This design was run with a modified .lib file in place of the original IHP SG13G2 PDK's. Gate delays, capacitances and power were changed (see the excerpt below), so these are not the results of the original IHP SG13G2. The PDK's .lef, .gds and wire RC files are unchanged.

[src/rtl/rpc_trx_sched_pkg.sv]
// rtl/rpc_trx_sched_pkg.sv - shared types and chunk helper for the RPC transaction scheduler
// Purpose: command opcodes, scheduler state encoding and the page-chunk length function.
// Ports: none (package).
package rpc_trx_sched_pkg;

  typedef enum logic [2:0] {
    OP_NOP = 3'd0,
    OP_ACT = 3'd1,
    OP_WR  = 3'd2,
    OP_RD  = 3'd3,
    OP_PRE = 3'd4,
    OP_REF = 3'd5
  } cmd_op_e;

  typedef enum logic [2:0] {
    ST_IDLE,
    ST_ACT,
    ST_XFER,
    ST_PRE,
    ST_REF
  } sched_state_e;

  // Words that can be moved before the burst runs off the end of the open page.
  function automatic logic [31:0] chunk_words(input logic [31:0] rem,
                                              input logic [31:0] col_off,
                                              input int unsigned col_width);
    logic [31:0] room;
    room = (32'd1 << col_width) - col_off;
    return (rem < room) ? rem : room;
  endfunction

endpackage

[src/rtl/rpc_ref_timer.sv]
// rtl/rpc_ref_timer.sv - periodic refresh request timer with missed-refresh flag
// Purpose: free-running down-counter that raises ref_pending_o every RefreshInterval cycles.
// Ports: clk_i, rst_i (sync, active-high); ref_ack_i = REF command handshake;
//        ref_pending_o = refresh owed; ref_err_o = sticky, interval expired while still owed.
module rpc_ref_timer #(
  parameter int RefreshInterval = 780
) (
  input  logic clk_i,
  input  logic rst_i,
  input  logic ref_ack_i,
  output logic ref_pending_o,
  output logic ref_err_o
);

  localparam int CntWidth = $clog2(RefreshInterval);
  localparam logic [CntWidth-1:0] Reload = CntWidth'(RefreshInterval - 1);

  logic [CntWidth-1:0] cnt;
  logic                expire;

  assign expire = (cnt == '0);

  always_ff @(posedge clk_i) begin
    if (rst_i) begin
      cnt           <= Reload;
      ref_pending_o <= 1'b0;
      ref_err_o     <= 1'b0;
    end else begin
      cnt <= expire ? Reload : cnt - CntWidth'(1);
      // A new expiry outranks an acknowledge landing in the same cycle.
      if (expire) begin
        ref_pending_o <= 1'b1;
      end else if (ref_ack_i) begin
        ref_pending_o <= 1'b0;
      end
      if (expire && ref_pending_o && !ref_ack_i) begin
        ref_err_o <= 1'b1;
      end
    end
  end

endmodule

[src/rtl/rpc_trx_scheduler.sv]
// rtl/rpc_trx_scheduler.sv - sequences DRAM transactions into RPC ACT/WR/RD/PRE/REF commands
// Purpose: splits bursts at page boundaries, wraps each chunk in ACT/PRE, inserts REF
//          while idle or after a PRE.
// Ports: clk_i, rst_i (sync, active-high);
//        trx_valid_i/trx_ready_o/trx_is_write_i/trx_addr_i/trx_len_i : transaction input;
//        cmd_valid_o/cmd_ready_i/cmd_op_o/cmd_addr_o/cmd_len_o      : registered PHY command;
//        busy_o (not idle); ref_err_o (sticky missed refresh).
module rpc_trx_scheduler
  import rpc_trx_sched_pkg::*;
#(
  parameter int DramAddrWidth   = 20,
  parameter int DramLenWidth    = 6,
  parameter int ColWidth        = 5,
  parameter int RefreshInterval = 780
) (
  input  logic                     clk_i,
  input  logic                     rst_i,
  input  logic                     trx_valid_i,
  output logic                     trx_ready_o,
  input  logic                     trx_is_write_i,
  input  logic [DramAddrWidth-1:0] trx_addr_i,
  input  logic [DramLenWidth-1:0]  trx_len_i,
  output logic                     cmd_valid_o,
  input  logic                     cmd_ready_i,
  output logic [2:0]               cmd_op_o,
  output logic [DramAddrWidth-1:0] cmd_addr_o,
  output logic [DramLenWidth-1:0]  cmd_len_o,
  output logic                     busy_o,
  output logic                     ref_err_o
);

  sched_state_e              state, state_next;
  logic [DramAddrWidth-1:0]  addr, addr_next;
  logic [DramLenWidth:0]     rem, rem_next, chunk;
  logic                      is_write, is_write_next;
  logic                      resume, resume_next;
  logic                      out_en;
  logic                      cmd_ack, ref_ack, ref_pending;
  logic                      cmd_valid_next;
  cmd_op_e                   op_next;
  logic [DramAddrWidth-1:0]  cmd_addr_next;
  logic [DramLenWidth-1:0]   cmd_len_next;

  assign chunk   = (DramLenWidth+1)'(chunk_words(32'(rem), 32'(addr[ColWidth-1:0]), ColWidth));
  assign cmd_ack = cmd_valid_o & cmd_ready_i;
  assign ref_ack = cmd_ack & (state == ST_REF);
  // out_en keeps ready low in the first cycle after reset so every output starts at 0.
  assign trx_ready_o = out_en & (state == ST_IDLE) & ~ref_pending;
  assign busy_o      = (state != ST_IDLE);

  rpc_ref_timer #(
    .RefreshInterval(RefreshInterval)
  ) u_ref_timer (
    .clk_i        (clk_i),
    .rst_i        (rst_i),
    .ref_ack_i    (ref_ack),
    .ref_pending_o(ref_pending),
    .ref_err_o    (ref_err_o)
  );

  always_comb begin
    state_next    = state;
    addr_next     = addr;
    rem_next      = rem;
    is_write_next = is_write;
    resume_next   = resume;
    case (state)
      ST_IDLE: begin
        if (ref_pending) begin
          state_next  = ST_REF;
          resume_next = 1'b0;
        end else if (trx_valid_i && trx_ready_o) begin
          addr_next     = trx_addr_i;
          is_write_next = trx_is_write_i;
          rem_next      = (DramLenWidth+1)'(trx_len_i) + (DramLenWidth+1)'(1);
          state_next    = ST_ACT;
        end
      end
      ST_ACT: if (cmd_ack) state_next = ST_XFER;
      ST_XFER: begin
        if (cmd_ack) begin
          addr_next  = addr + DramAddrWidth'(chunk);
          rem_next   = rem - chunk;
          state_next = ST_PRE;
        end
      end
      ST_PRE: begin
        if (cmd_ack) begin
          if (ref_pending) begin
            state_next  = ST_REF;
            resume_next = (rem != '0);
          end else if (rem != '0) begin
            state_next = ST_ACT;
          end else begin
            state_next = ST_IDLE;
          end
        end
      end
      ST_REF: if (cmd_ack) state_next = resume ? ST_ACT : ST_IDLE;
      default: state_next = ST_IDLE;
    endcase
  end

  // Next command is decoded from the next state so cmd_* come straight from flops.
  // addr/rem are untouched between ACT and XFER, so chunk is already valid for XFER.
  always_comb begin
    cmd_valid_next = (state_next != ST_IDLE);
    op_next        = OP_NOP;
    cmd_addr_next  = '0;
    cmd_len_next   = '0;
    case (state_next)
      ST_ACT: begin
        op_next       = OP_ACT;
        cmd_addr_next = {addr_next[DramAddrWidth-1:ColWidth], {ColWidth{1'b0}}};
      end
      ST_XFER: begin
        op_next       = is_write_next ? OP_WR : OP_RD;
        cmd_addr_next = addr_next;
        cmd_len_next  = DramLenWidth'(chunk - (DramLenWidth+1)'(1));
      end
      ST_PRE:  op_next = OP_PRE;
      ST_REF:  op_next = OP_REF;
      default: op_next = OP_NOP;
    endcase
  end

  always_ff @(posedge clk_i) begin
    if (rst_i) begin
      state       <= ST_IDLE;
      addr        <= '0;
      rem         <= '0;
      is_write    <= 1'b0;
      resume      <= 1'b0;
      out_en      <= 1'b0;
      cmd_valid_o <= 1'b0;
      cmd_op_o    <= OP_NOP;
      cmd_addr_o  <= '0;
      cmd_len_o   <= '0;
    end else begin
      state       <= state_next;
      addr        <= addr_next;
      rem         <= rem_next;
      is_write    <= is_write_next;
      resume      <= resume_next;
      out_en      <= 1'b1;
      cmd_valid_o <= cmd_valid_next;
      cmd_op_o    <= op_next;
      cmd_addr_o  <= cmd_addr_next;
      cmd_len_o   <= cmd_len_next;
    end
  end

endmodule

[config.mk]
export PLATFORM = ihp-sg13g2
export DESIGN_NAME = rpc_trx_scheduler
export DESIGN_NICKNAME = d
export VERILOG_FILES = /design/src/rtl/rpc_trx_sched_pkg.sv /design/src/rtl/rpc_ref_timer.sv /design/src/rtl/rpc_trx_scheduler.sv
export SDC_FILE = /design/constraint.sdc
export NUM_CORES = 1
export LEC_CHECK = 0
export BUFFER_PORTS_ARGS = -buffer_cell sg13g2_buf_2
export CAP_MARGIN = 25
export CORE_UTILIZATION = 53
export CTS_CLUSTER_SIZE = 4
export DETAILED_ROUTE_END_ITERATION = 16
export LIB_FILES = /design/modified/sg13g2_stdcell_typ_1p20V_25C.lib
export PLACE_DENSITY = 0.79
export SYNTH_ARGS = -nofsm -noshare
export SYNTH_HDL_FRONTEND = slang
export SYNTH_SLANG_ARGS = --single-unit
export TNS_END_PERCENT = 1
[constraint.sdc]
create_clock -name clk_i -period 1.34 [get_ports clk_i]
set_input_delay 0.201 -clock clk_i [delete_from_list [all_inputs] [get_ports clk_i]]
set_output_delay 0.201 -clock clk_i [all_outputs]
set_load 0.1 [all_outputs]
[ihp-sg13g2_excerpts/config.mk]
# From ihp-sg13g2/config.mk (excerpt)
# The design's config.mk overrides what is set with ?=.
export DONT_USE_CELLS += \
sg13g2_lgcp_1 \
sg13g2_sighold \
sg13g2_slgcp_1 \
sg13g2_dfrbp_2
export MIN_ROUTING_LAYER    ?= Metal2
export MAX_ROUTING_LAYER    ?= Metal5
[ihp-sg13g2_excerpts/tech.lef]
# From ihp-sg13g2/lef/sg13g2_tech.lef (excerpt)
LAYER Metal1
  TYPE ROUTING ;
  DIRECTION HORIZONTAL ;
  PITCH 0.42 ;
  WIDTH 0.16 ;
END Metal1
LAYER Metal2
  TYPE ROUTING ;
  DIRECTION VERTICAL ;
  PITCH 0.48 ;
  WIDTH 0.20 ;
END Metal2
LAYER Metal3
  TYPE ROUTING ;
  DIRECTION HORIZONTAL ;
  PITCH 0.42 ;
  WIDTH 0.20 ;
END Metal3
LAYER Metal4
  TYPE ROUTING ;
  DIRECTION VERTICAL ;
  PITCH 0.48 ;
  WIDTH 0.20 ;
END Metal4
LAYER Metal5
  TYPE ROUTING ;
  DIRECTION HORIZONTAL ;
  PITCH 0.42 ;
  WIDTH 0.20 ;
END Metal5
# From ihp-sg13g2/lef/sg13g2_stdcell.lef (excerpt)
SITE CoreSite
  CLASS CORE ;
  SIZE 0.48 BY 3.78 ;
END CoreSite
[ihp-sg13g2_excerpts/setRC.tcl]
# From ihp-sg13g2/setRC.tcl (excerpt)
# kohm/um and pF/um, for estimates until the routed wires are extracted.
set_layer_rc -layer Metal2 -resistance 2.53519E-03 -capacitance 1.69121E-04
set_layer_rc -layer Metal3 -resistance 1.54329E-03 -capacitance 1.82832E-04
set_layer_rc -layer Metal4 -resistance 6.31424E-04 -capacitance 1.66454E-04
set_layer_rc -layer Metal5 -resistance 6.84051E-04 -capacitance 8.57431E-05
set_wire_rc -signal -resistance 2.07259E-03 -capacitance 1.73072E-04
set_wire_rc -clock -resistance 2.48603E-03 -capacitance 1.44812E-04
[ihp-sg13g2_excerpts/modified/cells.lib]
/* Modified .lib (not the original IHP SG13G2 values) */
/* Excerpt of the modified library that the flow read. It holds, for a selection of cell families,
   the type with the most instances after synthesis of run 1. Some cells of the worst setup path
   after layout of run 1 are included. Delay tables are given for some arcs of that path, cut to the
   rows and columns near its slews and loads. Of an arc's conditions, only those that set its delay
   on the path are kept. The other tables are samples, cut to their first index points. Everything
   else is left out. */
/* /design/modified/sg13g2_stdcell_typ_1p20V_25C.lib (modified) */
library (sg13g2_stdcell_typ_1p20V_25C) {
  delay_model : table_lookup;
  capacitive_load_unit (1,pf);
  leakage_power_unit : "1pW";
  time_unit : "1ns";
  voltage_unit : "1V";
  input_threshold_pct_fall : 50;
  input_threshold_pct_rise : 50;
  nom_voltage : 1.2;
  output_threshold_pct_fall : 50;
  output_threshold_pct_rise : 50;
  slew_lower_threshold_pct_fall : 20;
  slew_lower_threshold_pct_rise : 20;
  slew_upper_threshold_pct_fall : 80;
  slew_upper_threshold_pct_rise : 80;
  power_lut_template (POWER_7x7ds1) {
    variable_1 : input_transition_time;
    variable_2 : total_output_net_capacitance;
  }
  lu_table_template (TIMING_DELAY_7x7ds1) {
    variable_1 : input_net_transition;
    variable_2 : total_output_net_capacitance;
  }
  power_lut_template (passive_POWER_7x1ds1) {
    variable_1 : input_transition_time;
  }
  cell (sg13g2_a21o_1) {
    area : 12.7008;
    pin (X) {
      direction : "output";
      function : "((A1*A2)+B1)";
      max_capacitance : 0.3;
      timing () {
        related_pin : "A2";
        timing_sense : positive_unate;
        timing_type : combinational;
        when : "!B1";
        cell_fall (TIMING_DELAY_7x7ds1) {
          index_1 ("0.0186, 0.0966");
          index_2 ("0.0234, 0.039, 0.0648");
          values ( \
            "0.132026, 0.16097, 0.207337", \
            "0.157554, 0.186448, 0.232893" \
          );
        }
      }
    }
    pin (A1) {
      direction : "input";
      capacitance : 0.00244582;
    }
    pin (A2) {
      direction : "input";
      capacitance : 0.00252661;
    }
    pin (B1) {
      direction : "input";
      capacitance : 0.00236847;
    }
  }
  cell (sg13g2_a21oi_1) {
    area : 9.072;
    cell_leakage_power : 263.297;
    pin (Y) {
      direction : "output";
      function : "!((A1*A2)+B1)";
      max_capacitance : 0.3;
      internal_power () {
        related_pin : "B1";
        rise_power (POWER_7x7ds1) {
          index_1 ("0.0186, 0.0966, 0.174");
          index_2 ("0.001, 0.0234");
          values ( \
            "0.00134492, 0.00161325", \
            "0.00130927, 0.00146401", \
            "0.00140162, 0.0014181" \
          );
        }
      }
    }
    pin (A1) {
      direction : "input";
      capacitance : 0.00271253;
    }
    pin (A2) {
      direction : "input";
      capacitance : 0.00274454;
    }
    pin (B1) {
      direction : "input";
      capacitance : 0.00259046;
    }
  }
  cell (sg13g2_and2_1) {
    area : 9.072;
    cell_leakage_power : 272.468;
    pin (X) {
      direction : "output";
      function : "(A*B)";
      max_capacitance : 0.3;
      timing () {
        related_pin : "A";
        timing_sense : positive_unate;
        timing_type : combinational;
        cell_rise (TIMING_DELAY_7x7ds1) {
          index_1 ("0.0186, 0.0966, 0.174");
          index_2 ("0.001, 0.0234, 0.039");
          values ( \
            "0.0397785, 0.0810492, 0.107271", \
            "0.0590923, 0.100947, 0.127123", \
            "0.0717666, 0.114117, 0.140429" \
          );
        }
      }
    }
    pin (A) {
      direction : "input";
      capacitance : 0.00221203;
    }
    pin (B) {
      direction : "input";
      capacitance : 0.00220642;
    }
  }
  cell (sg13g2_buf_1) {
    area : 7.2576;
    cell_leakage_power : 193.055;
    pin (X) {
      direction : "output";
      function : "A";
      max_capacitance : 0.3;
      timing () {
        related_pin : "A";
        timing_sense : positive_unate;
        timing_type : combinational;
        cell_rise (TIMING_DELAY_7x7ds1) {
          index_1 ("0.0186, 0.0966");
          index_2 ("0.0234, 0.039");
          values ( \
            "0.0980178, 0.135057", \
            "0.126844, 0.163944" \
          );
        }
      }
    }
    pin (A) {
      direction : "input";
      capacitance : 0.00210495;
    }
  }
  cell (sg13g2_dfrbpq_1) {
    area : 48.9888;
    cell_leakage_power : 622.83;
    pin (Q) {
      direction : "output";
      function : "IQ";
      max_capacitance : 0.3;
      timing () {
        related_pin : "CLK";
        timing_sense : non_unate;
        timing_type : rising_edge;
        cell_rise (TIMING_DELAY_7x7ds1) {
          index_1 ("0.0186, 0.0966");
          index_2 ("0.001, 0.0234, 0.039");
          values ( \
            "0.135991, 0.192754, 0.230439", \
            "0.168678, 0.225941, 0.263727" \
          );
        }
      }
    }
    pin (CLK) {
      direction : "input";
      capacitance : 0.00293586;
      internal_power () {
        rise_power (passive_POWER_7x1ds1) {
          index_1 ("0.0186, 0.0966");
          values ( \
            "0.0109363, 0.0105539" \
          );
        }
      }
    }
    pin (D) {
      direction : "input";
      capacitance : 0.0015048;
    }
    pin (RESET_B) {
      direction : "input";
      capacitance : 0.00539186;
    }
    ff (IQ,IQN) {
      clear : "RESET_B'";
      clocked_on : "CLK";
      next_state : "D";
    }
  }
  cell (sg13g2_inv_1) {
    area : 5.4432;
    cell_leakage_power : 131.047;
    pin (Y) {
      direction : "output";
      function : "!(A)";
      max_capacitance : 0.3;
      timing () {
        related_pin : "A";
        timing_sense : negative_unate;
        timing_type : combinational;
        cell_rise (TIMING_DELAY_7x7ds1) {
          index_1 ("0.0186, 0.0966");
          index_2 ("0.001, 0.0234, 0.039");
          values ( \
            "0.0146009, 0.0602768, 0.0909773", \
            "0.0282817, 0.0904391, 0.122363" \
          );
        }
      }
    }
    pin (A) {
      direction : "input";
      capacitance : 0.00240866;
    }
  }
  cell (sg13g2_mux2_1) {
    area : 18.144;
    cell_leakage_power : 261.119;
    pin (X) {
      direction : "output";
      function : "(!S*A0)+(S*A1)";
      max_capacitance : 0.3;
      timing () {
        related_pin : "A0";
        timing_sense : positive_unate;
        timing_type : combinational;
        cell_rise (TIMING_DELAY_7x7ds1) {
          index_1 ("0.0186, 0.0966, 0.174");
          index_2 ("0.001, 0.0234");
          values ( \
            "0.0629876, 0.119291", \
            "0.0913016, 0.14787", \
            "0.110569, 0.16785" \
          );
        }
      }
    }
    pin (A0) {
      direction : "input";
      capacitance : 0.00230786;
    }
    pin (A1) {
      direction : "input";
      capacitance : 0.00239423;
    }
    pin (S) {
      direction : "input";
      capacitance : 0.00419176;
    }
  }
  cell (sg13g2_nand2_1) {
    area : 7.2576;
    cell_leakage_power : 170.616;
    pin (Y) {
      direction : "output";
      function : "!(A*B)";
      max_capacitance : 0.3;
      timing () {
        related_pin : "B";
        timing_sense : negative_unate;
        timing_type : combinational;
        cell_rise (TIMING_DELAY_7x7ds1) {
          index_1 ("0.0186, 0.0966");
          index_2 ("0.001, 0.0234, 0.039");
          values ( \
            "0.0166818, 0.0568493, 0.0841277", \
            "0.0329091, 0.084088, 0.112148" \
          );
        }
      }
    }
    pin (A) {
      direction : "input";
      capacitance : 0.00303023;
    }
    pin (B) {
      direction : "input";
      capacitance : 0.00312703;
    }
  }
  cell (sg13g2_nor2_1) {
    area : 7.2576;
    cell_leakage_power : 179.944;
    pin (Y) {
      direction : "output";
      function : "!(A+B)";
      max_capacitance : 0.3;
      internal_power () {
        related_pin : "B";
        rise_power (POWER_7x7ds1) {
          index_1 ("0.0186, 0.0966");
          index_2 ("0.001, 0.0234");
          values ( \
            "0.00193233, 0.00229375", \
            "0.00186016, 0.00207464" \
          );
        }
      }
    }
    pin (A) {
      direction : "input";
      capacitance : 0.00237173;
    }
    pin (B) {
      direction : "input";
      capacitance : 0.00227687;
    }
  }
  cell (sg13g2_nor4_2) {
    area : 21.7728;
    pin (Y) {
      direction : "output";
      function : "!(A+B+C+D)";
      max_capacitance : 0.6;
      timing () {
        related_pin : "D";
        timing_sense : negative_unate;
        timing_type : combinational;
        cell_rise (TIMING_DELAY_7x7ds1) {
          index_1 ("0.0186, 0.0966");
          index_2 ("0.001, 0.0468, 0.078");
          values ( \
            "0.0392275, 0.214146, 0.330514", \
            "0.0545184, 0.230285, 0.347102" \
          );
        }
      }
    }
    pin (A) {
      direction : "input";
      capacitance : 0.00449193;
    }
    pin (B) {
      direction : "input";
      capacitance : 0.00445938;
    }
    pin (C) {
      direction : "input";
      capacitance : 0.00442421;
    }
    pin (D) {
      direction : "input";
      capacitance : 0.0043165;
    }
  }
  cell (sg13g2_o21ai_1) {
    area : 9.072;
    cell_leakage_power : 231.751;
    pin (Y) {
      direction : "output";
      function : "!((A1+A2)*B1)";
      max_capacitance : 0.3;
      timing () {
        related_pin : "A2";
        timing_sense : negative_unate;
        timing_type : combinational;
        cell_fall (TIMING_DELAY_7x7ds1) {
          index_1 ("0.0186, 0.0966, 0.174, 0.3294");
          index_2 ("0.001, 0.0234");
          values ( \
            "0.0424682, 0.144367", \
            "0.0675708, 0.18224", \
            "0.081293, 0.213464", \
            "0.0975259, 0.263746" \
          );
        }
      }
    }
    pin (A1) {
      direction : "input";
      capacitance : 0.00364127;
    }
    pin (A2) {
      direction : "input";
      capacitance : 0.00360785;
    }
    pin (B1) {
      direction : "input";
      capacitance : 0.0034664;
    }
  }
  cell (sg13g2_or2_1) {
    area : 9.072;
    cell_leakage_power : 195.321;
    pin (X) {
      direction : "output";
      function : "(A+B)";
      max_capacitance : 0.3;
      timing () {
        related_pin : "A";
        timing_sense : positive_unate;
        timing_type : combinational;
        cell_rise (TIMING_DELAY_7x7ds1) {
          index_1 ("0.0186, 0.0966");
          index_2 ("0.001, 0.0234");
          values ( \
            "0.0366384, 0.0795216", \
            "0.0607948, 0.104018" \
          );
        }
      }
    }
    pin (A) {
      direction : "input";
      capacitance : 0.002765;
    }
    pin (B) {
      direction : "input";
      capacitance : 0.00257277;
    }
  }
  cell (sg13g2_tiehi) {
    area : 7.2576;
    cell_leakage_power : 136.455;
    pin (L_HI) {
      direction : "output";
      function : "1";
    }
  }
  cell (sg13g2_xnor2_1) {
    area : 14.5152;
    cell_leakage_power : 438.226;
    pin (Y) {
      direction : "output";
      function : "!(A^B)";
      max_capacitance : 0.3;
      timing () {
        related_pin : "A";
        timing_sense : non_unate;
        timing_type : combinational;
        cell_rise (TIMING_DELAY_7x7ds1) {
          index_1 ("0.0186, 0.0966");
          index_2 ("0.001, 0.0234, 0.039");
          values ( \
            "0.0489565, 0.167773, 0.248712", \
            "0.073744, 0.196725, 0.277991" \
          );
        }
      }
    }
    pin (A) {
      direction : "input";
      capacitance : 0.00489096;
    }
    pin (B) {
      direction : "input";
      capacitance : 0.00442683;
    }
  }
}
The following results are with the modified .lib, not the original.
**The excerpt's cells in the synthesized netlist of run 1**

Instances and area:

| cell type | count | total area (um^2) |
|---|---|---|
| dfrbpq_1 | 75 | 3674.2 |
| nor2_1 | 57 | 413.7 |
| a21oi_1 | 52 | 471.7 |
| nand2_1 | 42 | 304.8 |
| o21ai_1 | 30 | 272.2 |
| and2_1 | 22 | 199.6 |
| inv_1 | 22 | 119.8 |
| buf_1 | 21 | 152.4 |
| xnor2_1 | 13 | 188.7 |
| a21o_1 | 12 | 152.4 |
| or2_1 | 9 | 81.6 |
| mux2_1 | 4 | 72.6 |
| nor4_2 | 3 | 65.3 |
| tiehi | 1 | 7.3 |
| other types (22) | 153 | 1808.4 |
| total | 516 | 7984.6 |

**Slew, load and delay along the final worst setup path of run 1**

With extracted wires. A load is pins plus wire; the timer also models wire resistance, so a delay can differ from the table's value at that load.

- Path kind: register to register
- Clock arrival at the launching flip-flop: 0.2711 ns

Arcs:

| cell type | timing arc | transitions | input wire delay (ns) | input slew (ns) | fanout | load capacitance (pF) | arc delay (ns) | arrival at the output (ns) |
|---|---|---|---|---|---|---|---|---|
| dfrbpq_1 | CLK to Q | rise to rise | 0.0000 | 0.0306 | 5 | 0.0201 | 0.1893 | 0.4605 |
| buf_1 | A to X | rise to rise | 0.0002 | 0.0773 | 6 | 0.0246 | 0.1223 | 0.5829 |
| nand2_1 | A to Y | rise to fall | 0.0004 | 0.0904 | 2 | 0.0124 | 0.0678 | 0.6511 |
| nand2_1 | B to Y | fall to rise | 0.0002 | 0.0567 | 5 | 0.0251 | 0.0730 | 0.7242 |
| a21oi_2 | A2 to Y | rise to fall | 0.0004 | 0.0722 | 3 | 0.0151 | 0.0735 | 0.7981 |
| a21o_1 | A2 to X | fall to fall | 0.0002 | 0.0690 | 5 | 0.0268 | 0.1544 | 0.9527 |
| nor4_2 | D to Y | fall to rise | 0.0008 | 0.0759 | 4 | 0.0235 | 0.1366 | 1.0900 |
| o21ai_1 | A2 to Y | rise to fall | 0.0003 | 0.1570 | 1 | 0.0073 | 0.1141 | 1.2044 |
| o21ai_1 | A1 to Y | fall to rise | 0.0001 | 0.0768 | 2 | 0.0099 | 0.1638 | 1.3683 |
| a21oi_1 | A2 to Y | rise to fall | 0.0001 | 0.1414 | 1 | 0.0034 | 0.0761 | 1.4445 |

- Data arrival time: 1.4445 ns
- Required time: 1.5046 ns
- Path slack: 0.0601 ns

The following results are with the modified .lib, not the original.
==> results.cfg, run 1 <==
[layout]
nets = 711
fill_cells = 795
drive_above_1_share = 0.157
num_antenna_cells = 0
area_delta_synth_final_pct = 18.9
stdcell_count = 683

[cts]
clk_pin_slew_ps = 30
cts_max_level = 4
cts_root_buffer = buf_4
cts.path.max_buffers = 2
insertion_delay_ps = 270
cts.sinks = 75
cts-buffers-inserted = 17
cts_tree = done
postCtsHoldBufs = 0

[worst_setup_path]
critPathLaunchType = flip-flop
crit_slowest_cell = dfrbpq_1
critPathTopFamily = compound AO/OA/AOI/OAI gates
cp-end-kind = flip-flop
crit_buf_inv = 1
arrival_ps = 1440
critPathKind = flip-flop to flip-flop
path_max_fanout = 6
path_depth = 9
reg2regPathDepth = 9
crit_path_max_incr_delay_ps = 190
crit_required_ps = 1500
crit_chain = buf_1 -> nand2_1 -> nand2_1 -> a21oi_2 -> a21o_1 -> nor4_2 -> o21ai_1 -> o21ai_1 -> a21oi_1

[synth]
synth_area_mm2 = 0.00799
synth_top_area_frac = 0.460
avgSynthCellArea_um2 = 15.5
synthCells = 516
yosysMostFrequentCell = dfrbpq_1
yosysTopAreaCell = dfrbpq_1
yosysUniqueCellTypes = 36
yosysSeqAreaShare = 0.460
yosys_warnings = 1
synth_common_cells = dfrbpq_1, nor2_1, a21oi_1
ys.flop_type = dfrbpq_1
synth-seq-cells = 75
synth.area.top_cells = dfrbpq_1, a21oi_1, nor2_1

[placement]
port-buffer-count = 63
routabilityCongestion = 0.499
place_ws_ps = 67.0
hpwlAfterDp_um = 12700
dp_cells = 657

[sta]
drv_slew = 0
hold_slack_ps = 65.3
slew_headroom = 0.858
hold_viol_final = 0
final.setup.worst_slack_ps = 60.1
timing.fmax_mhz = 781
post-route-period-util = 0.955
rsz0062_at_grt = yes
worst_slew_pin_slew_ps = 357
fin_crit_ps = 1280
finalSetupViolCount = 0
clock_skew_ps = 3.76
drv_fanout = 1

[run_status]
outcome = finished, violations left
violations = fanout limit

[global_routing]
overflow = 0
grt_pass1_wl_um = 25300
grt_max_degree = 17
grt_use_total = 0.0893
grt_antenna_before_repair = 0
grt_pass1_vias = 3994

[detailed_routing]
wl_metal4_um = 1020
postRouteAntennaNets = 0
drc = 0
vias_per_cell = 5.95
drt_first_pass_iters = 4
wl_metal2_um = 8230
wl_per_cell_um = 23.6
drt_wl_total_um = 16100
highest_layer = Metal4
wl_metal3_um = 6860
vias = 4066
dr.first_iter.drc_count = 364

[floorplanning]
fp-row-count = 32
die_w_um = 158
die-area_mm2 = 0.0249
taps = 0
initial_core_util = 0.539
core-area_mm2 = 0.0148
io_pins = 64
die_y_um = 158

[power_and_ir_drop]
power.density_mw_per_mm2 = 515
leakage_nw = 805
peakVddDrop_v = 0.00750

[run]
drv_cap = 0

[worst_hold_path]
holdPathStages = 2
hp-class = input pin to flip-flop
[power by group]
| part | total (mW) | internal (mW) | switching [mW] |
|---|---|---|---|
| Sequential | 3.13 | 3.09 | 0.0435 |
| Combinational | 0.546 | 0.151 | 0.395 |
| Clock | 1.22 | 0.596 | 0.618 |
| Total | 4.89 | 3.83 | 1.06 |
[kinds of logic (layout without fill, tap and decap cells)]
| logic type | Yosys count | after routing | share of synthesized area |
|---|---|---|---|
| simple gates | 229 | 229 | 0.260 |
| xor+xnor | 23 | 23 | 0.0418 |
| mux | 5 | 5 | 0.0116 |
| compound gates | 118 | 118 | 0.149 |
| buf+inv | 65 | 158 | 0.0759 |
| other cells | 1 | 75 | 0.000909 |
| flops | 75 | 75 | 0.460 |
[layer usage]
layer / vias up / track usage
Metal3: 179 / 0.138
Metal2: 1797 / 0.227
Metal4: 0 / 0.00294
Metal1: 2090 / -
Metal5: - / 0
[layout by cell type, fill, tap and decap left out, types with 5 or more instances in the layout]
cell and n:
a21o_1 12, a21oi_1 51, a221oi_1 10, a22oi_1 14, and2_1 22, and3_1 6, buf_1 46, buf_2 67
buf_4 7, buf_8 16, dfrbpq_1 71, inv_1 22, nand2_1 42, nand2b_1 7, nand3_1 16, nand4_1 6
nor2_1 55, nor2b_1 13, nor3_1 18, nor4_1 10, o21ai_1 30, or2_1 9, or4_1 5, tiehi 75
xnor2_1 13, xor2_1 10
[worst paths after layout]
kind,startpoint,end,slack (ps)
hold reg to reg,u_ref_timer.ref_err_o,u_ref_timer.ref_err_o,240
setup / recovery,rem[4],addr[14],60
hold / removal,rst_i,addr[5],70
setup reg to reg,rem[4],addr[14],60
[what timing repair did]
item                                    4_1_cts  5_1_grt
gates resized for setup                       0       13
endpoints found under the setup margin        0       26
setup buffers                                 0        4
[metrics by stage]
step,util,total power [mW],TNS [ps],cell area (um2)
final,0.641,4.89,0,9490
after global routing,0.641,5.09,-19.6,9490
after CTS,0.636,4.90,0,9420
after detailed placement,0.605,3.67,0,8960
after global placement,0.605,3.66,0,8960
after floorplan,-,3.54,0,8520
[area by class of cell]
cell class	count	area [um2]	share of cell area
Tie cell	75	544	0.0573
Multi-Input combinational cell	375	3730	0.393
Clock buffer	22	464	0.0489
Inverter	22	120	0.0126
Timing Repair Buffer	114	956	0.101
Sequential cell	75	3680	0.388
[worst reg2reg max path, stage delays in order (launching register included)]
cell	delay (ps)
dfrbpq_1	190
buf_1	120
nand2_1	70
nand2_1	70
a21oi_2	70
a21o_1	150
nor4_2	140
o21ai_1	110
o21ai_1	160
a21oi_1	80
[registers in the layout, indices dropped and copies added (netlist names), 3 cells and up]
| register | flops |
|---|---|
| cmd_addr_o | 20 |
| cmd_op_o | 3 |
| u_ref_timer.cnt | 10 |
| rem | 7 |
| cmd_len_o | 6 |
| addr | 20 |
| state | 3 |
Power figures use the tool's default switching activity.
==> inputs of run 2 (changes only) <==
--- a/config.mk
+++ b/config.mk
@@ -12,6 +12,7 @@
 export DETAILED_ROUTE_END_ITERATION = 16
 export LIB_FILES = /design/modified/sg13g2_stdcell_typ_1p20V_25C.lib
 export PLACE_DENSITY = 0.79
+export RECOVER_POWER = 100
 export SYNTH_ARGS = -nofsm -noshare
 export SYNTH_HDL_FRONTEND = slang
 export SYNTH_SLANG_ARGS = --single-unit
The following results are with the modified .lib, not the original.
==> results.cfg, run 2 (synthesis results as in run 1) <==
[run_status]
outcome = finished, violations left
violations = fanout limit

[worst_setup_path]
rr_startpoint = rem[4]
crit_path_max_incr_delay_ps = 190
critPathLaunchType = flip-flop
arrival_ps = 1440
critPathTopFamily = compound AO/OA/AOI/OAI gates
crit_slowest_cell = dfrbpq_1
path_max_fanout = 6
crit_chain = buf_1 -> nand2_1 -> nand2_1 -> a21oi_2 -> a21o_1 -> nor4_2 -> o21ai_1 -> o21ai_1 -> a21oi_1
crit_required_ps = 1500
critPathKind = flip-flop to flip-flop
cp-end-kind = flip-flop
crit_buf_inv = 1
crit_start = rem[4]

[power_and_ir_drop]
p_sw_mw = 1.06
power_mw = 4.89
peakVddDrop_v = 0.00754
power_frac_comb = 0.111
power_frac_seq = 0.640
p_sw_frac = 0.217
power.density_mw_per_mm2 = 518
cellInternalPower_mw = 3.83
clkPwrFrac = 0.249
leakage_nw = 807

[cts]
cts_tree = done
cts-buffers-inserted = 17
cts.path.max_buffers = 2
insertion_delay_ps = 270
cts_root_buffer = buf_4
postCtsHoldBufs = 0
cts.sinks = 75
cts_max_level = 4
clk_pin_slew_ps = 30

[sta]
slew_headroom = 0.852
worst_slew_pin_slew_ps = 370
fin_crit_ps = 1270
hold_viol_final = 0
timing.fmax_mhz = 785
hold_slack_ps = 65.5
clock_skew_ps = 4.02
rsz0062_at_grt = yes
drv_slew = 0
post-route-period-util = 0.950
drv_fanout = 1
finalSetupViolCount = 0

[worst_hold_path]
hp-class = input pin to flip-flop
hp-start = rst_i

[layout]
fin_util = 0.637
nets = 711
top_regs = addr (20), cmd_addr_o (20), u_ref_timer.cnt (10)
fill_cells = 809
layout_commonest_cell = buf_1
num_antenna_cells = 0
drive_above_1_share = 0.104
final_cell_mix = buf_1, tiehi, dfrbpq_1, nor2_1, a21oi_1
area_delta_synth_final_pct = 18.1

[run]
drv_cap = 0

[global_routing]
grt_pass1_vias = 3994
grt_max_degree = 17
grt_use_total = 0.0893
grt_antenna_before_repair = 0
grt_pass1_wl_um = 25300
overflow = 0

[floorplanning]
die_w_um = 158
fp-row-count = 32
core-area_mm2 = 0.0148
initial_core_util = 0.539
die_y_um = 158
die-area_mm2 = 0.0249
io_pins = 64
taps = 0

[detailed_routing]
wl_per_cell_um = 23.5
wl_metal4_um = 998
drc = 0
dr.first_iter.drc_count = 315
vias_per_cell = 5.96
wl_metal2_um = 8220
postRouteAntennaNets = 0
drt_first_pass_iters = 5
drt_wl_total_um = 16100
vias = 4073
wl_metal3_um = 6840

[placement]
port-buffer-count = 63
hpwlAfterDp_um = 12700
routabilityCongestion = 0.499
-- run 2: cell count changes in the layout (fill, tap and decap cells not counted) --
cell	change
buf_2	-36
buf_1	+36
-- run 2: layout make-up --
class                           instances  area (um2)  area share
Multi-Input combinational cell        375        3730       0.395
Tie cell                               75         544      0.0577
Sequential cell                        75        3680       0.390
Timing Repair Buffer                  114         891      0.0945
Inverter                               22         120      0.0127
Clock buffer                           22         464      0.0493
-- run 2: timing repair --
item,CTS,global route
endpoints found under the setup margin,0,26
setup buffers,0,4
gates resized for setup,0,13
-- run 2: path summary, 6_finish.rpt --
kind	slack [ps]	to	depth (start not counted)
hold / removal	70	addr[5]	2
setup reg to reg	70	addr[14]	9
hold reg to reg	240	u_ref_timer.ref_err_o	2
setup / recovery	70	addr[14]	9
-- run 2: power groups by stage --
stage                     Sequential [mW]  Clock (mW)  Combinational, mW
after floorplan                      3.20           0              0.337
after global placement               3.15           0              0.512
after detailed placement             3.15           0              0.523
after CTS                            3.12        1.25              0.528
after global routing                 3.13        1.35              0.596
final                                3.13        1.22              0.541
-- run 2: through the flow --
| step | setup WS (ps) | setup TNS, ps | area, um2 | cells |
|---|---|---|---|---|
| floorplan | 9.26 | 0 | 8520 | 590 |
| global placement | 101 | 0 | 8960 | 657 |
| detailed placement | 67.0 | 0 | 8960 | 657 |
| CTS | 54.3 | 0 | 9420 | 679 |
| global route | -18.9 | -78.4 | 9430 | 683 |
| finish | 66.8 | 0 | 9430 | 683 |
-- run 2: per-layer routing --
layer | vias to the layer above | part of all wire | global-route usage
Metal5 | - | 0 | 0
Metal4 | 0 | 0.062 | 0.00294
Metal3 | 181 | 0.43 | 0.138
Metal2 | 1802 | 0.51 | 0.227
Metal1 | 2090 | - | -
==> inputs of run 3 (changes only) <==
--- a/config.mk
+++ b/config.mk
@@ -7,12 +7,15 @@
 export LEC_CHECK = 0
 export BUFFER_PORTS_ARGS = -buffer_cell sg13g2_buf_2
 export CAP_MARGIN = 25
-export CORE_UTILIZATION = 53
+export CELL_PAD_IN_SITES_DETAIL_PLACEMENT = 0
+export CELL_PAD_IN_SITES_GLOBAL_PLACEMENT = 1
+export CORE_UTILIZATION = 42
 export CTS_CLUSTER_SIZE = 4
 export DETAILED_ROUTE_END_ITERATION = 16
 export LIB_FILES = /design/modified/sg13g2_stdcell_typ_1p20V_25C.lib
-export PLACE_DENSITY = 0.79
+export PLACE_DENSITY_LB_ADDON = 0.1
 export RECOVER_POWER = 100
+export SKIP_CTS_REPAIR_TIMING = 1
 export SYNTH_ARGS = -nofsm -noshare
 export SYNTH_HDL_FRONTEND = slang
 export SYNTH_SLANG_ARGS = --single-unit
The following results are with the modified .lib, not the original.
==> results.cfg, run 3 (synthesis results as in run 1) <==
[floorplanning]
die_w_um = 173
die_y_um = 173
die-area_mm2 = 0.0299
core-area_mm2 = 0.0187
initial_core_util = 0.427
io_pins = 64
fp-row-count = 36
taps = 0

[global_routing]
overflow = 0
grt_max_degree = 17
grt_pass1_wl_um = 25900
grt_antenna_before_repair = 0
grt_use_total = 0.0760
grt_pass1_vias = 4052

[detailed_routing]
wl_metal3_um = 7630
vias = 3963
drt_first_pass_iters = 4
drc = 0
postRouteAntennaNets = 0
vias_per_cell = 5.75
wl_metal2_um = 8270
wl_metal4_um = 577
dr.first_iter.drc_count = 187
highest_layer = Metal4
wl_per_cell_um = 23.9
drt_wl_total_um = 16500

[power_and_ir_drop]
clkPwrFrac = 0.250
p_sw_mw = 1.05
peakVddDrop_v = 0.0101
power_frac_seq = 0.640
power_frac_comb = 0.110
cellInternalPower_mw = 3.83
p_sw_frac = 0.216
leakage_nw = 1350
power.density_mw_per_mm2 = 516

[worst_setup_path]
critPathTopFamily = compound AO/OA/AOI/OAI gates
r2r_end = addr[4]
rr_startpoint = addr[2]
critPathKind = flip-flop to flip-flop
crit_path_max_incr_delay_ps = 180
cp-end-kind = flip-flop
path_depth = 11
crit_top_cell = a21o_1
reg2reg_setup_slack_ps = 40
reg2regPathDepth = 11
path_max_fanout = 6
critPathLaunchType = flip-flop
arrival_ps = 1480
crit_required_ps = 1520
crit_buf_inv = 3
crit_chain = a21o_1 -> a221oi_1 -> buf_2 -> a21o_1 -> a22oi_1 -> buf_1 -> nor2_1 -> buf_1 -> o21ai_1 -> a21oi_1 -> a21o_1
crit_slowest_cell = dfrbpq_1

[sta]
post-route-period-util = 0.971
final.setup.worst_slack_ps = 38.6
slew_headroom = 0.852
fin_crit_ps = 1300
timing.fmax_mhz = 768
setup_tns_ps = 0
drv_fanout = 1
clock_skew_ps = 4.80
drv_slew = 0
finalSetupViolCount = 0
hold_viol_final = 0
rsz0062_at_grt = yes
worst_slew_pin_slew_ps = 371

[cts]
cts.path.max_buffers = 2
cts.sinks = 75
cts_tree = done
cts_max_level = 4
cts-buffers-inserted = 17
insertion_delay_ps = 280
clk_pin_slew_ps = 30
cts_root_buffer = buf_4

[run]
drv_cap = 0

[worst_hold_path]
holdPathStages = 3
hp-start = trx_addr_i[14]
hp-class = input pin to flip-flop
worstHoldEndpoint = cmd_addr_o[14]

[placement]
place_ws_ps = 8.40
routabilityCongestion = 0.489
port-buffer-count = 63
hpwlAfterDp_um = 13100
placed_area_mm2 = 0.00899

[layout]
num_antenna_cells = 0
drive_above_1_share = 0.100
nets = 717
layout_commonest_cell = buf_1
fin_util = 0.506
top_regs = addr (20), cmd_addr_o (20), u_ref_timer.cnt (10)
final_cell_mix = buf_1, tiehi, dfrbpq_1, nor2_1, a21oi_1
finalInstanceArea_mm2 = 0.00946
area_delta_synth_final_pct = 18.5

[run_status]
outcome = finished, violations left
violations = fanout limit
-- run 3: changes by cell type in the layout (fill, tap and decap cells not counted), sizes merged --
cell / change
buf: +6
-- run 3: how the worst max path moves through the flow --
| stage | from | to | slack, ps |
|---|---|---|---|
| global route | addr[2] | addr[4] | -50 |
| CTS | addr[2] | addr[12] | -7 |
| floorplan | cmd_valid_o | cmd_addr_o[10] | 9 |
| finish | addr[2] | addr[4] | 40 |
| detailed placement | addr[2] | cmd_addr_o[12] | 8 |
| global placement | addr[2] | cmd_addr_o[12] | 50 |
-- run 3: metrics by stage --
| stage | hold WS (ps) | power, mW | cells |
|---|---|---|---|
| 2_1_floorplan | 224 | 3.54 | 590 |
| 3_3_place_gp | 230 | 3.68 | 663 |
| 3_5_place_dp | 236 | 3.68 | 663 |
| 4_1_cts | 52.3 | 4.93 | 685 |
| 5_1_grt | 46.8 | 5.10 | 689 |
| 6_report | 65.6 | 4.89 | 689 |
-- run 3: worst register-to-register path: stages, from the launching register on --
cell and delay [ps]:
dfrbpq_1 180, a21o_1 100, a221oi_1 90, buf_2 90
a21o_1 90, a22oi_1 110, buf_1 90, nor2_1 110
buf_1 120, o21ai_1 80, a21oi_1 60, a21o_1 80
-- run 3: area by class of cell --
type / instances / area, um2
Sequential cell: 75 / 3680
Inverter: 22 / 120
Tie cell: 75 / 544
Fill cell: 1160 / 9220
Clock buffer: 22 / 464
Timing Repair Buffer: 120 / 938
Multi-Input combinational cell: 375 / 3710
-- run 3: power by group through the flow --
stage | Sequential (mW) | Clock (mW) | Combinational, mW
CTS | 3.12 | 1.27 | 0.535
floorplan | 3.20 | 0 | 0.337
global placement | 3.15 | 0 | 0.533
global route | 3.13 | 1.37 | 0.603
finish | 3.12 | 1.22 | 0.539
detailed placement | 3.15 | 0 | 0.533
-- run 3: metal layers --
metal	vias up	global-route usage
Metal5	-	0
Metal4	0	0
Metal3	89	0.126
Metal2	1764	0.184
Metal1	2110	-
